--- src/rtl/mem_miss_ctrl_pkg.sv ---
// Shared constants and state encoding for the cache miss controller.
// The line geometry here gives the default parameter values used by mem_miss_ctrl.
package mem_miss_ctrl_pkg;

  localparam int LINE_BYTES = 16;
  localparam int LINE_W     = LINE_BYTES * 8;
  localparam int OFFSET_W   = $clog2(LINE_BYTES);

  typedef enum logic [2:0] {
    IDLE,
    WB_REQ,
    RD_REQ,
    RD_WAIT,
    RESP
  } miss_state_t;

endpackage

--- src/rtl/mem_miss_ctrl.sv ---
// Services one cache miss at a time: optional dirty-victim write-back, line read,
// then hands the fetched line back to the cache over a valid/ready handshake.
module mem_miss_ctrl #(
  parameter int ADDR_WIDTH = 32,
  parameter int LINE_BYTES = mem_miss_ctrl_pkg::LINE_BYTES,
  parameter int TIMEOUT    = 64
) (
  input  logic                    clk,
  input  logic                    rstn,
  input  logic                    miss_req,
  output logic                    miss_ready,
  input  logic [ADDR_WIDTH-1:0]   miss_addr,
  input  logic                    miss_wb,
  input  logic [ADDR_WIDTH-1:0]   miss_wb_addr,
  input  logic [LINE_BYTES*8-1:0] miss_wb_data,
  output logic                    fill_valid,
  input  logic                    fill_ready,
  output logic [ADDR_WIDTH-1:0]   fill_addr,
  output logic [LINE_BYTES*8-1:0] fill_data,
  output logic                    mem_req,
  output logic                    mem_we,
  output logic [ADDR_WIDTH-1:0]   mem_addr,
  output logic [LINE_BYTES*8-1:0] mem_wdata,
  input  logic                    mem_gnt,
  input  logic                    mem_rvalid,
  input  logic [LINE_BYTES*8-1:0] mem_rdata,
  output logic                    err_timeout,
  output logic                    err_unexp
);

  import mem_miss_ctrl_pkg::*;

  localparam int LW     = LINE_BYTES * 8;
  localparam int OFFS   = $clog2(LINE_BYTES);
  localparam int WDOG_W = $clog2(TIMEOUT + 1);

  miss_state_t           state_q, state_d;
  logic [ADDR_WIDTH-1:0] addr_q, addr_d;
  logic [ADDR_WIDTH-1:0] wb_addr_q, wb_addr_d;
  logic [LW-1:0]         wb_data_q, wb_data_d;
  logic [LW-1:0]         data_q, data_d;
  logic [WDOG_W-1:0]     wdog_q, wdog_d;
  logic                  err_timeout_q, err_timeout_d;
  logic                  err_unexp_q, err_unexp_d;

  always_comb begin
    // NOTE: every variable gets a default first so no path through the case infers a latch.
    state_d       = state_q;
    addr_d        = addr_q;
    wb_addr_d     = wb_addr_q;
    wb_data_d     = wb_data_q;
    data_d        = data_q;
    wdog_d        = wdog_q;
    err_timeout_d = err_timeout_q;
    err_unexp_d   = err_unexp_q;

    // A response is only legal while a read is outstanding; anything else is flagged and dropped.
    if (mem_rvalid && state_q != RD_WAIT) begin
      err_unexp_d = 1'b1;
    end

    case (state_q)
      IDLE: begin
        if (miss_req) begin
          addr_d    = {miss_addr[ADDR_WIDTH-1:OFFS], {OFFS{1'b0}}};
          wb_addr_d = {miss_wb_addr[ADDR_WIDTH-1:OFFS], {OFFS{1'b0}}};
          wb_data_d = miss_wb_data;
          state_d   = miss_wb ? WB_REQ : RD_REQ;
        end
      end
      WB_REQ: begin
        // Writes have no acknowledge; in-order memory makes the following read see this data.
        if (mem_gnt) begin
          state_d = RD_REQ;
        end
      end
      RD_REQ: begin
        if (mem_gnt) begin
          wdog_d  = '0;
          state_d = RD_WAIT;
        end
      end
      RD_WAIT: begin
        wdog_d = wdog_q + 1'b1;
        if (mem_rvalid) begin
          data_d  = mem_rdata;
          state_d = RESP;
        end else if (wdog_d == WDOG_W'(TIMEOUT)) begin
          err_timeout_d = 1'b1;
          state_d       = IDLE;
        end
      end
      RESP: begin
        if (fill_ready) begin
          state_d = IDLE;
        end
      end
      default: state_d = IDLE;
    endcase
  end

  // NOTE: sequential state uses non-blocking assignments so every flop samples pre-edge values.
  always_ff @(posedge clk or negedge rstn) begin
    if (!rstn) begin
      state_q       <= IDLE;
      addr_q        <= '0;
      wb_addr_q     <= '0;
      wb_data_q     <= '0;
      data_q        <= '0;
      wdog_q        <= '0;
      err_timeout_q <= 1'b0;
      err_unexp_q   <= 1'b0;
    end else begin
      state_q       <= state_d;
      addr_q        <= addr_d;
      wb_addr_q     <= wb_addr_d;
      wb_data_q     <= wb_data_d;
      data_q        <= data_d;
      wdog_q        <= wdog_d;
      err_timeout_q <= err_timeout_d;
      err_unexp_q   <= err_unexp_d;
    end
  end

  // Memory-side outputs decode registered state only, so they stay stable until granted.
  assign miss_ready  = (state_q == IDLE);
  assign mem_req     = (state_q == WB_REQ) || (state_q == RD_REQ);
  assign mem_we      = (state_q == WB_REQ);
  assign mem_addr    = (state_q == WB_REQ) ? wb_addr_q : addr_q;
  assign mem_wdata   = wb_data_q;
  assign fill_valid  = (state_q == RESP);
  assign fill_addr   = addr_q;
  assign fill_data   = data_q;
  assign err_timeout = err_timeout_q;
  assign err_unexp   = err_unexp_q;

endmodule
--- config.mk ---
export PLATFORM = asap7
export DESIGN_NAME = mem_miss_ctrl
export DESIGN_NICKNAME = d
export VERILOG_FILES = /design/src/rtl/mem_miss_ctrl_pkg.sv /design/src/rtl/mem_miss_ctrl.sv
export SDC_FILE = /design/constraint.sdc
export NUM_CORES = 1
export LEC_CHECK = 0
export BUFFER_PORTS_ARGS = -buffer_cell BUFx2_ASAP7_75t_R
export CAP_MARGIN = 20
export CELL_PAD_IN_SITES_DETAIL_PLACEMENT = 0
export CELL_PAD_IN_SITES_GLOBAL_PLACEMENT = 1
export CORE_ASPECT_RATIO = 0.75
export CORE_UTILIZATION = 42
export CORNER = TC
export CTS_BUF_LIST = BUFx16f_ASAP7_75t_R
export DETAILED_ROUTE_END_ITERATION = 10
export PLACE_DENSITY = 0.95
export SYNTH_ARGS = -nofsm -noshare
export SYNTH_HDL_FRONTEND = slang
export SYNTH_SLANG_ARGS = --single-unit
--- constraint.sdc ---
# times in ps, capacitances in fF
create_clock -name clk -period 570 [get_ports clk]
set_input_delay 0 -clock clk [delete_from_list [all_inputs] [get_ports clk]]
set_output_delay 0 -clock clk [all_outputs]
set_load 1 [all_outputs]
==> flow_summary.toml, run 1 <==
[status]
status = "complete, but fails checks"
violations = "hold timing"

[grt]
grt_start_max_net_pins = 128
grt_pass1_wl_um = 9480
grt.total_usage_pct = 12.2
grt.overflow.total = 0
first_global_vias = 17900

[clocking]
cts_buffers = 18
cts_sinks = 324
htreeDepth = 1
hold_buffers = 511
clk_pin_slew_ps = 18
cts.path.max_buffers = 3
insertion_delay_ps = 73
postCtsSetupBuffers = 0
cts_tree = "done"
root_buffer = "BUFx16f"

[pwr]
cellLeakagePower_nw = 250
p_per_area_mw_per_mm2 = 11500
vdd_drop_max_v = 0.00452

[finish]
layout_common_cells = "BUFx2, DFFASRHQNx1, TIEHIx1, NOR2x1, INVx1"
finalNetCount = 3801
final_util_pct = 72.3
design_area_um2 = 359
nFillCells = 1635
layout-drive-gt1-share_pct = 55.8
area_delta_synth_final_pct = 68.8
layout_commonest_cell = "BUFx2"
n_antenna_cell = 0

[sta]
fin_crit_ps = 440
finalSetupViolCount = 0
drv_slew = 0
max_freq_mhz = 2270
rsz0062_at_grt = "no"
period_share_pct = 77.1
hold_viol_final = 11
layout_setup_ws_ps = 130
fin_setup_tns_ps = 0
holdWs_ps = -1.46
max-slew-margin-rel_pct = 7.86
tightest_slew_ps = 295
finClkSkew_ps = 7.39

[routing]
drt_iter0_drc = 532
wl_m3_um = 4210
via_per_inst = 6.22
m2Wirelength_um = 2090
ant_nets = 0
drcViolationCount = 0
firstDrtPassIters = 6
wirelength_um = 8100
routedWlPerCell_um = 2.21
num_vias = 22800
wl_m4_um = 1190

[setup_path]
cp_cell_sequence = "INVx1 -> AND3x4 -> AND2x4 -> BUFx10 -> NOR2x1 -> AO21x2 -> BUFx2"
cp-end-kind = "flip-flop"
cp.required_ps = 636
critPathKind = "reg2reg"
cp-start-kind = "flip-flop"
worstPathArrival_ps = 506
cp_max_fo = 127
cp_top_family = "simple AND/OR/NAND/NOR gates"
cp_slowest_cell = "DFFASRHQNx1"
slowest_delay_ps = 98
path_buf_inv = 3

[synthesis]
yosys_warnings = 1
syn_avg_cell_area_um2 = 0.148
synth_largest_area_cell = "DFFASRHQNx1"
synth-async-reset-ratio_pct = 100
yosys_register_bits = 324
syn_area_um2 = 213
ys_seq_area_share_pct = 57.7
synth_top_area_share_pct = 57.7
netlist_instances = 1437
ys.flop_type = "DFFASRHQNx1"
synthDistinctLibCells = 31
synth.area.top_cells = "DFFASRHQNx1, NOR2x1, AO21x1, INVx1, AO21x2"

[place]
port_buffers = 636
gp_congestion = 0.597
dp_hpwl_um = 4110
place_area_um2 = 271
pre_cts_ws_ps = 194

[job]
max_cap_viol_count = 0

[floorplan]
coreArea_um2 = 497
die_h_um = 21.5
initial_core_util_pct = 42.8
die_w_um = 28.0
die-area_um2 = 602
pin_count = 653
fp-row-count = 71

[worst_hold_path]
hold_path.class = "in2reg"
## sequential cells by signal (all words and copies together), names as in the netlist
register,count
err_timeout,1
err_unexp,1
fill_addr,28
fill_data,128
mem_wdata,128
state_q,3
wb_addr_q,28
wdog_q,7
## cells by family (layout without fill, tap and decap cells)
| group | Yosys count | count (layout) | synth area share [%] |
|---|---|---|---|
| AOI/OAI and AO/OA | 356 | 356 | 15.7 |
| other | 2 | 332 | 0.0411 |
| DFF | 324 | 324 | 57.7 |
| and+or+nand+nor | 371 | 371 | 15.4 |
| xor gates and xnor gates | 2 | 2 | 0.151 |
| buffers and inverters | 382 | 2101 | 10.9 |
## cell usage after synthesis, types with 2 or more instances
master and count:
INVx1 296, AND2x2 4, NOR2x1 316, AO21x1 217, OAI21x1 2, AND3x1 6, OR4x1 4, BUFx2 33
NAND2x1 31, BUFx3 18, AOI21x1 2, AND3x4 2, OA21x2 30, DFFASRHQNx1 324, BUFx4f 2, OR3x1 4
AO21x2 100, BUFx6f 20, BUFx12f 12, AO32x1 2, AND4x1 2
## per-stage QoR
stage                     hold slack, ps  total power [W]  std cells
final                              -1.46          0.00413       3664
after global routing               -5.00          0.00424       3664
after CTS                          -55.6          0.00374       3053
after detailed placement            24.8          0.00301       2510
after global placement              24.5          0.00299       2510
after floorplan                    -21.2          0.00251       1767
## layout make-up
| type | instances | area (um^2) | share of cell area [%] |
|---|---|---|---|
| Clock buffer | 19 | 6.09 | 1.70 |
| Clock inverter | 13 | 0.787 | 0.219 |
| Inverter | 297 | 13.0 | 3.62 |
| Multi-Input combinational cell | 729 | 66.6 | 18.5 |
| Sequential cell | 324 | 123 | 34.2 |
| Tap cell | 178 | 5.19 | 1.44 |
| Tie cell | 332 | 14.5 | 4.04 |
| Timing Repair Buffer | 1772 | 130 | 36.3 |
## power breakdown
| group | total (W) | switching (W) | internal [W] | leakage (nW) |
|---|---|---|---|---|
| Combinational | 0.00222 | 0.000967 | 0.00126 | 184 |
| Sequential | 0.00143 | 0.000289 | 0.00114 | 55.5 |
| Clock | 0.000480 | 0.000243 | 0.000237 | 10.4 |
## path summary, 6_finish.rpt
path                          startpoint             to  slack (ps)  cells after the start
max                           state_q[0]  fill_data[83]         130                      7
min in group asynchronous           rstn  mem_wdata[78]          -1                      5
max reg2reg                   state_q[0]  fill_data[83]         130                      7
max in group asynchronous           rstn  fill_addr[27]         461                      5
min reg2reg                  err_timeout    err_timeout          58                      1
min                        mem_rdata[85]  fill_data[85]          -1                      5
## layer usage
metal  vias to the layer above  GRT usage (%)  share of wire, %
M1                        8066              -                 -
M2                       11600           23.8                26
M3                        2553           25.4                52
M4                         578           5.08                15
M5                           5           5.60               7.5
M6                           2              0             0.037
M7                           -              0             0.049
## tightest hold or removal path, cell delays in order
cell,delay [ps]
BUFx2,15
BUFx2,17
BUFx2,17
AO21x2,22
BUFx2,17
(Power assumes the default switching activity.)
==> inputs of run 2 (changes only) <==
ABC_AREA = 1   (was default)
CORE_UTILIZATION = 39   (was 42)
PLACE_DENSITY = 0.93   (was 0.95)
clock period = 430 ps   (was 570 ps; I/O delays follow)
==> flow_summary.toml, run 2 <==
[grt]
grt.total_usage_pct = 12.1
grt_pass1_wl_um = 10100
grt_start_max_net_pins = 133
first_global_vias = 19200
grt.overflow.total = 0

[clocking]
insertion_delay_ps = 72
cts.path.max_buffers = 3
postCtsSetupBuffers = 0
htreeDepth = 1
cts_sinks = 324
clk_pin_slew_ps = 18
hold_buffers = 517
root_buffer = "BUFx16f"
cts_buffers = 18
cts_tree = "done"

[setup_path]
cp-start-kind = "flip-flop"
slowest_delay_ps = 91
cp_cell_sequence = "INVx2 -> NAND2x1 -> NOR2x2 -> BUFx10 -> AND3x1 -> BUFx2 -> AO21x1"
cp_slowest_cell = "DFFASRHQNx1"
cp_max_fo = 132
critPathKind = "reg2reg"
cp.required_ps = 480
worstPathArrival_ps = 473
cp-end-kind = "flip-flop"

[sta]
fin_crit_ps = 423
drv_slew = 58
hold_viol_final = 0
rsz0062_at_grt = "no"
period_share_pct = 98.4
fin_setup_tns_ps = 0
tightest_slew_ps = 357
max_freq_mhz = 2360
finalSetupViolCount = 0
finClkSkew_ps = 6.47
max-slew-margin-rel_pct = -11.5

[floorplan]
coreArea_um2 = 537
die_h_um = 22.2
fp-row-count = 74
pin_count = 653
die-area_um2 = 642
initial_core_util_pct = 39.5
die_w_um = 28.9

[synthesis]
ys.flop_type = "DFFASRHQNx1"
ys_seq_area_share_pct = 57.9
yosys.area_share.simple_pct = 16.1
netlist_instances = 1487
syn_avg_cell_area_um2 = 0.143
synth-compound-area-share_pct = 15.3
synth_adder_area_share_pct = 0
synth_largest_area_cell = "DFFASRHQNx1"
synth_xor_area_share_pct = 0.0756
syn_area_um2 = 212
synthDistinctLibCells = 23
synth.area.top_cells = "DFFASRHQNx1, AO21x1, AND3x1, INVx1, BUFx2"
synth-async-reset-ratio_pct = 100
yosys-top-cells-count = "DFFASRHQNx1, AO21x1, INVx1"
synth_comb_area_leader = "simple AND/OR/NAND/NOR gates"
yosys_register_bits = 324
yosysMostFrequentCell = "DFFASRHQNx1"
synth_top_area_share_pct = 57.9
yosys_warnings = 1

[place]
dp_hpwl_um = 4270
place_area_um2 = 272
dp_cells = 2549
port_buffers = 636
gp_congestion = 0.580

[routing]
num_vias = 22800
routedWlPerCell_um = 2.16
drt_iter0_drc = 549
ant_nets = 0
wirelength_um = 7680
drcViolationCount = 0
via_per_inst = 6.42
firstDrtPassIters = 4

[finish]
layout.cells.non_filler = 3554
design_area_um2 = 351
final_util_pct = 65.2
area_delta_synth_final_pct = 65.3
layout_common_cells = "BUFx2, DFFASRHQNx1, TIEHIx1, AO21x1, INVx1"
layout-drive-gt1-share_pct = 50.6
finalNetCount = 3685
layout_commonest_cell = "BUFx2"
n_antenna_cell = 0

[pwr]
p_per_area_mw_per_mm2 = 13000
cellLeakagePower_nw = 267
p_total_w = 0.00456
vdd_drop_max_v = 0.00672

[status]
violations = "slew limit"
status = "complete, but fails checks"

[worst_hold_path]
hold_path.class = "in2reg"

[job]
max_cap_viol_count = 0
==> run 2: changes by cell type in the layout (fill, tap and decap cells not counted), moves of 5 or more <==
cell     delta
NAND2x1    +10
AO21x1    +103
BUFx3      +10
AO21x2     -99
BUFx2     -149
AND3x1    +278
NOR3x1      +5
NOR2x1    -272
==> run 2: metal layers <==
| layer | routed length, um | vias to the layer above | GRT usage, % |
|---|---|---|---|
| M1 | - | 8116 | - |
| M2 | 2020 | 11600 | 24.6 |
| M3 | 3820 | 2639 | 24.8 |
| M4 | 1410 | 458 | 6.46 |
| M5 | 432 | 0 | 3.67 |
| M6 | 0 | 0 | 0 |
| M7 | 0 | - | 0 |
==> run 2: cells by family (layout without fill, tap and decap cells) <==
group,count (synthesis),count (layout)
buffers and inverters,418,1969
AND/OR/NAND/NOR,381,381
AO/OA/AOI/OAI,361,361
flip-flops,324,324
XOR/XNOR,1,1
other,2,332
==> run 2: worst paths after layout <==
check | to | slack (ps) | from | depth (start not counted)
worst max-delay path | fill_data[115] | 7 | state_q[1] | 7
worst min-delay path | state_q[2] | 1 | fill_ready | 6
worst max register to register | fill_data[115] | 7 | state_q[1] | 7
worst min register to register | err_timeout | 57 | err_timeout | 1
max in group asynchronous | mem_wdata[54] | 330 | rstn | 5
min in group asynchronous | mem_wdata[108] | 16 | rstn | 5
==> run 2: final cells by class <==
cell class | count | area [um^2]
fillers | 1962 | 187
flip-flops and latches | 324 | 123
repair buffers | 1637 | 121
multi-input cells | 743 | 66.6
tie cells | 332 | 14.5
inverters | 302 | 13.3
clock buffers | 19 | 6.09
well taps | 186 | 5.42
clock inverters | 11 | 0.962
==> run 2: power by group <==
group | switching, W | total (W) | internal (W)
Combinational | 0.00118 | 0.00234 | 0.00116
Clock | 0.000317 | 0.000631 | 0.000314
Sequential | 0.000161 | 0.00159 | 0.00143
Total | 0.00166 | 0.00456 | 0.00290
==> run 2: critical path, delay by kind of cell (launching register included) <==
kind / cells / cell delay [ps]
AO/OA/AOI/OAI: 1 / 16
AND/OR/NAND/NOR: 3 / 101
flip-flops: 1 / 91
buffers and inverters: 3 / 79
==> run 2: metrics by stage <==
step | hold WS [ps] | setup slack [ps]
3_3_place_gp | 27.3 | 100
5_1_grt | 0.215 | 19.3
3_5_place_dp | 27.5 | 96.5
6_report | 1.10 | 6.91
2_1_floorplan | -21.2 | 165
4_1_cts | -43.3 | 37.7
==> inputs of run 3 (changes only) <==
BUFFER_PORTS_ARGS = default   (was -buffer_cell BUFx2_ASAP7_75t_R)
CORE_UTILIZATION = 48   (was 39)
DONT_BUFFER_PORTS = 1   (was default)
PLACE_DENSITY = 0.91   (was 0.93)
==> flow_summary.toml, run 3 (synthesis gave the netlist of run 2 again) <==
[setup_path]
cp.required_ps = 483
critPathKind = "reg2reg"
worstPathArrival_ps = 467
cp-end-kind = "flip-flop"
r2r-end = "fill_data[94]"
cp_max_fo = 132
ff2ff_path_depth = 8
rrSetupSlack_ps = 17
cp-start-kind = "flip-flop"
r2r_start = "state_q[1]"

[status]
violations = "hold timing"
status = "complete, but fails checks"

[routing]
m2Wirelength_um = 1680
firstDrtPassIters = 6
drt_iter0_drc = 608
routed.top_layer = "M7"
routedWlPerCell_um = 2.49
wl_m3_um = 3290
num_vias = 19500
wirelength_um = 6760
wl_m4_um = 1290
via_per_inst = 7.19
ant_nets = 0
drcViolationCount = 0

[finish]
layout_commonest_cell = "BUFx2"
finalNetCount = 2893
layout-drive-gt1-share_pct = 35.5
multi_input_area_um2 = 66.6
n_antenna_cell = 0
nFillCells = 1584
area_delta_synth_final_pct = 37.7
layout_common_cells = "BUFx2, DFFASRHQNx1, TIEHIx1, AO21x1, INVx1"
seqCellArea_um2 = 123

[clocking]
cts.path.max_buffers = 3
clk_pin_slew_ps = 17
cts_tree = "done"
postCtsSetupBuffers = 0
insertion_delay_ps = 73
root_buffer = "BUFx16f"
htreeDepth = 1
cts_buffers = 18
cts_sinks = 324
hold_buffers = 378

[grt]
grt_start_max_net_pins = 325
first_global_vias = 14900
grt.overflow.total = 0
grt_pass1_wl_um = 8450
grt.total_usage_pct = 12.4

[pwr]
switching_power_w = 0.00162
internal_power_w = 0.00279
p_comb_share_pct = 49.1
p_per_area_mw_per_mm2 = 15100
p_total_w = 0.00440
vdd_drop_max_v = 0.00547
p_seq_share_pct = 36.3
cellLeakagePower_nw = 212
switching_share_pct = 36.7
pwr-share-clk_pct = 14.6

[floorplan]
coreArea_um2 = 438
pin_count = 653
die-area_um2 = 531
die_w_um = 26.3
initial_core_util_pct = 48.4
fp-row-count = 67
die_h_um = 20.2

[place]
port_buffers = 0
dp_hpwl_um = 3680
gp_congestion = 0.605

[sta]
finalSetupViolCount = 0
max-slew-margin-rel_pct = 9.97
hold_viol_final = 309
fin_crit_ps = 413
tightest_slew_ps = 288
max_freq_mhz = 2420
holdWs_ps = -56.4
period_share_pct = 96.1
fin_setup_tns_ps = 0
finClkSkew_ps = 7.00
drv_slew = 0
rsz0062_at_grt = "no"

[worst_hold_path]
hold_path.class = "in2reg"
hp-start = "mem_rdata[72]"
holdPathStages = 2
hold_end = "fill_data[72]"

[job]
max_cap_viol_count = 0
## run 3: worst max-delay path, cell delays in order (launching register included)
cell and delay, ps:
DFFASRHQNx1 92, INVx2 24, NAND2x1 20, NOR2x2 19
BUFx10 37, AND3x1 59, BUFx2 21, AO21x1 15
BUFx2 18
## run 3: cell type report
class	count	area share, %
Clock inverter	13	0.414
Timing Repair Buffer	845	21.8
Tap cell	134	1.34
Clock buffer	19	2.09
Inverter	302	4.54
Tie cell	332	4.97
Sequential cell	324	42.1
Multi-Input combinational cell	743	22.8
## run 3: worst max-delay path by stage
| stage | from | to | slack, ps | cells after the start |
|---|---|---|---|---|
| floorplan | state_q[2] | wb_addr_q[10] | 165 | 6 |
| global placement | state_q[0] | wb_addr_q[7] | 97 | 5 |
| detailed placement | state_q[0] | wb_addr_q[26] | 92 | 5 |
| CTS | state_q[1] | mem_addr[9] | 62 | 6 |
| global route | state_q[1] | fill_data[89] | 23 | 8 |
| finish | state_q[1] | fill_data[94] | 17 | 8 |
## run 3: power by group through the flow
stage,clock (W),combinational [W],sequential (W)
CTS,0.000641,0.00174,0.00159
detailed placement,0,0.00143,0.00160
global placement,0,0.00142,0.00160
global route,0.000667,0.00223,0.00161
finish,0.000644,0.00216,0.00160
floorplan,0,0.00133,0.00158
## run 3: metrics by stage
step | worst slack, ps | area, um^2 | util, % | instances
2_1_floorplan | 165 | 226 | - | 1817
3_3_place_gp | 96.7 | 222 | 50.8 | 1845
3_5_place_dp | 92.2 | 222 | 50.8 | 1845
4_1_cts | 62.4 | 258 | 58.8 | 2255
5_1_grt | 22.8 | 292 | 66.7 | 2712
6_report | 16.9 | 292 | 66.7 | 2712
## run 3: metal layers
metal	vias up	global-route usage, %
M3	2608	23.8
M7	-	0
M5	2	5.44
M2	9797	25.1
M1	6534	-
M6	2	0
M4	547	7.16
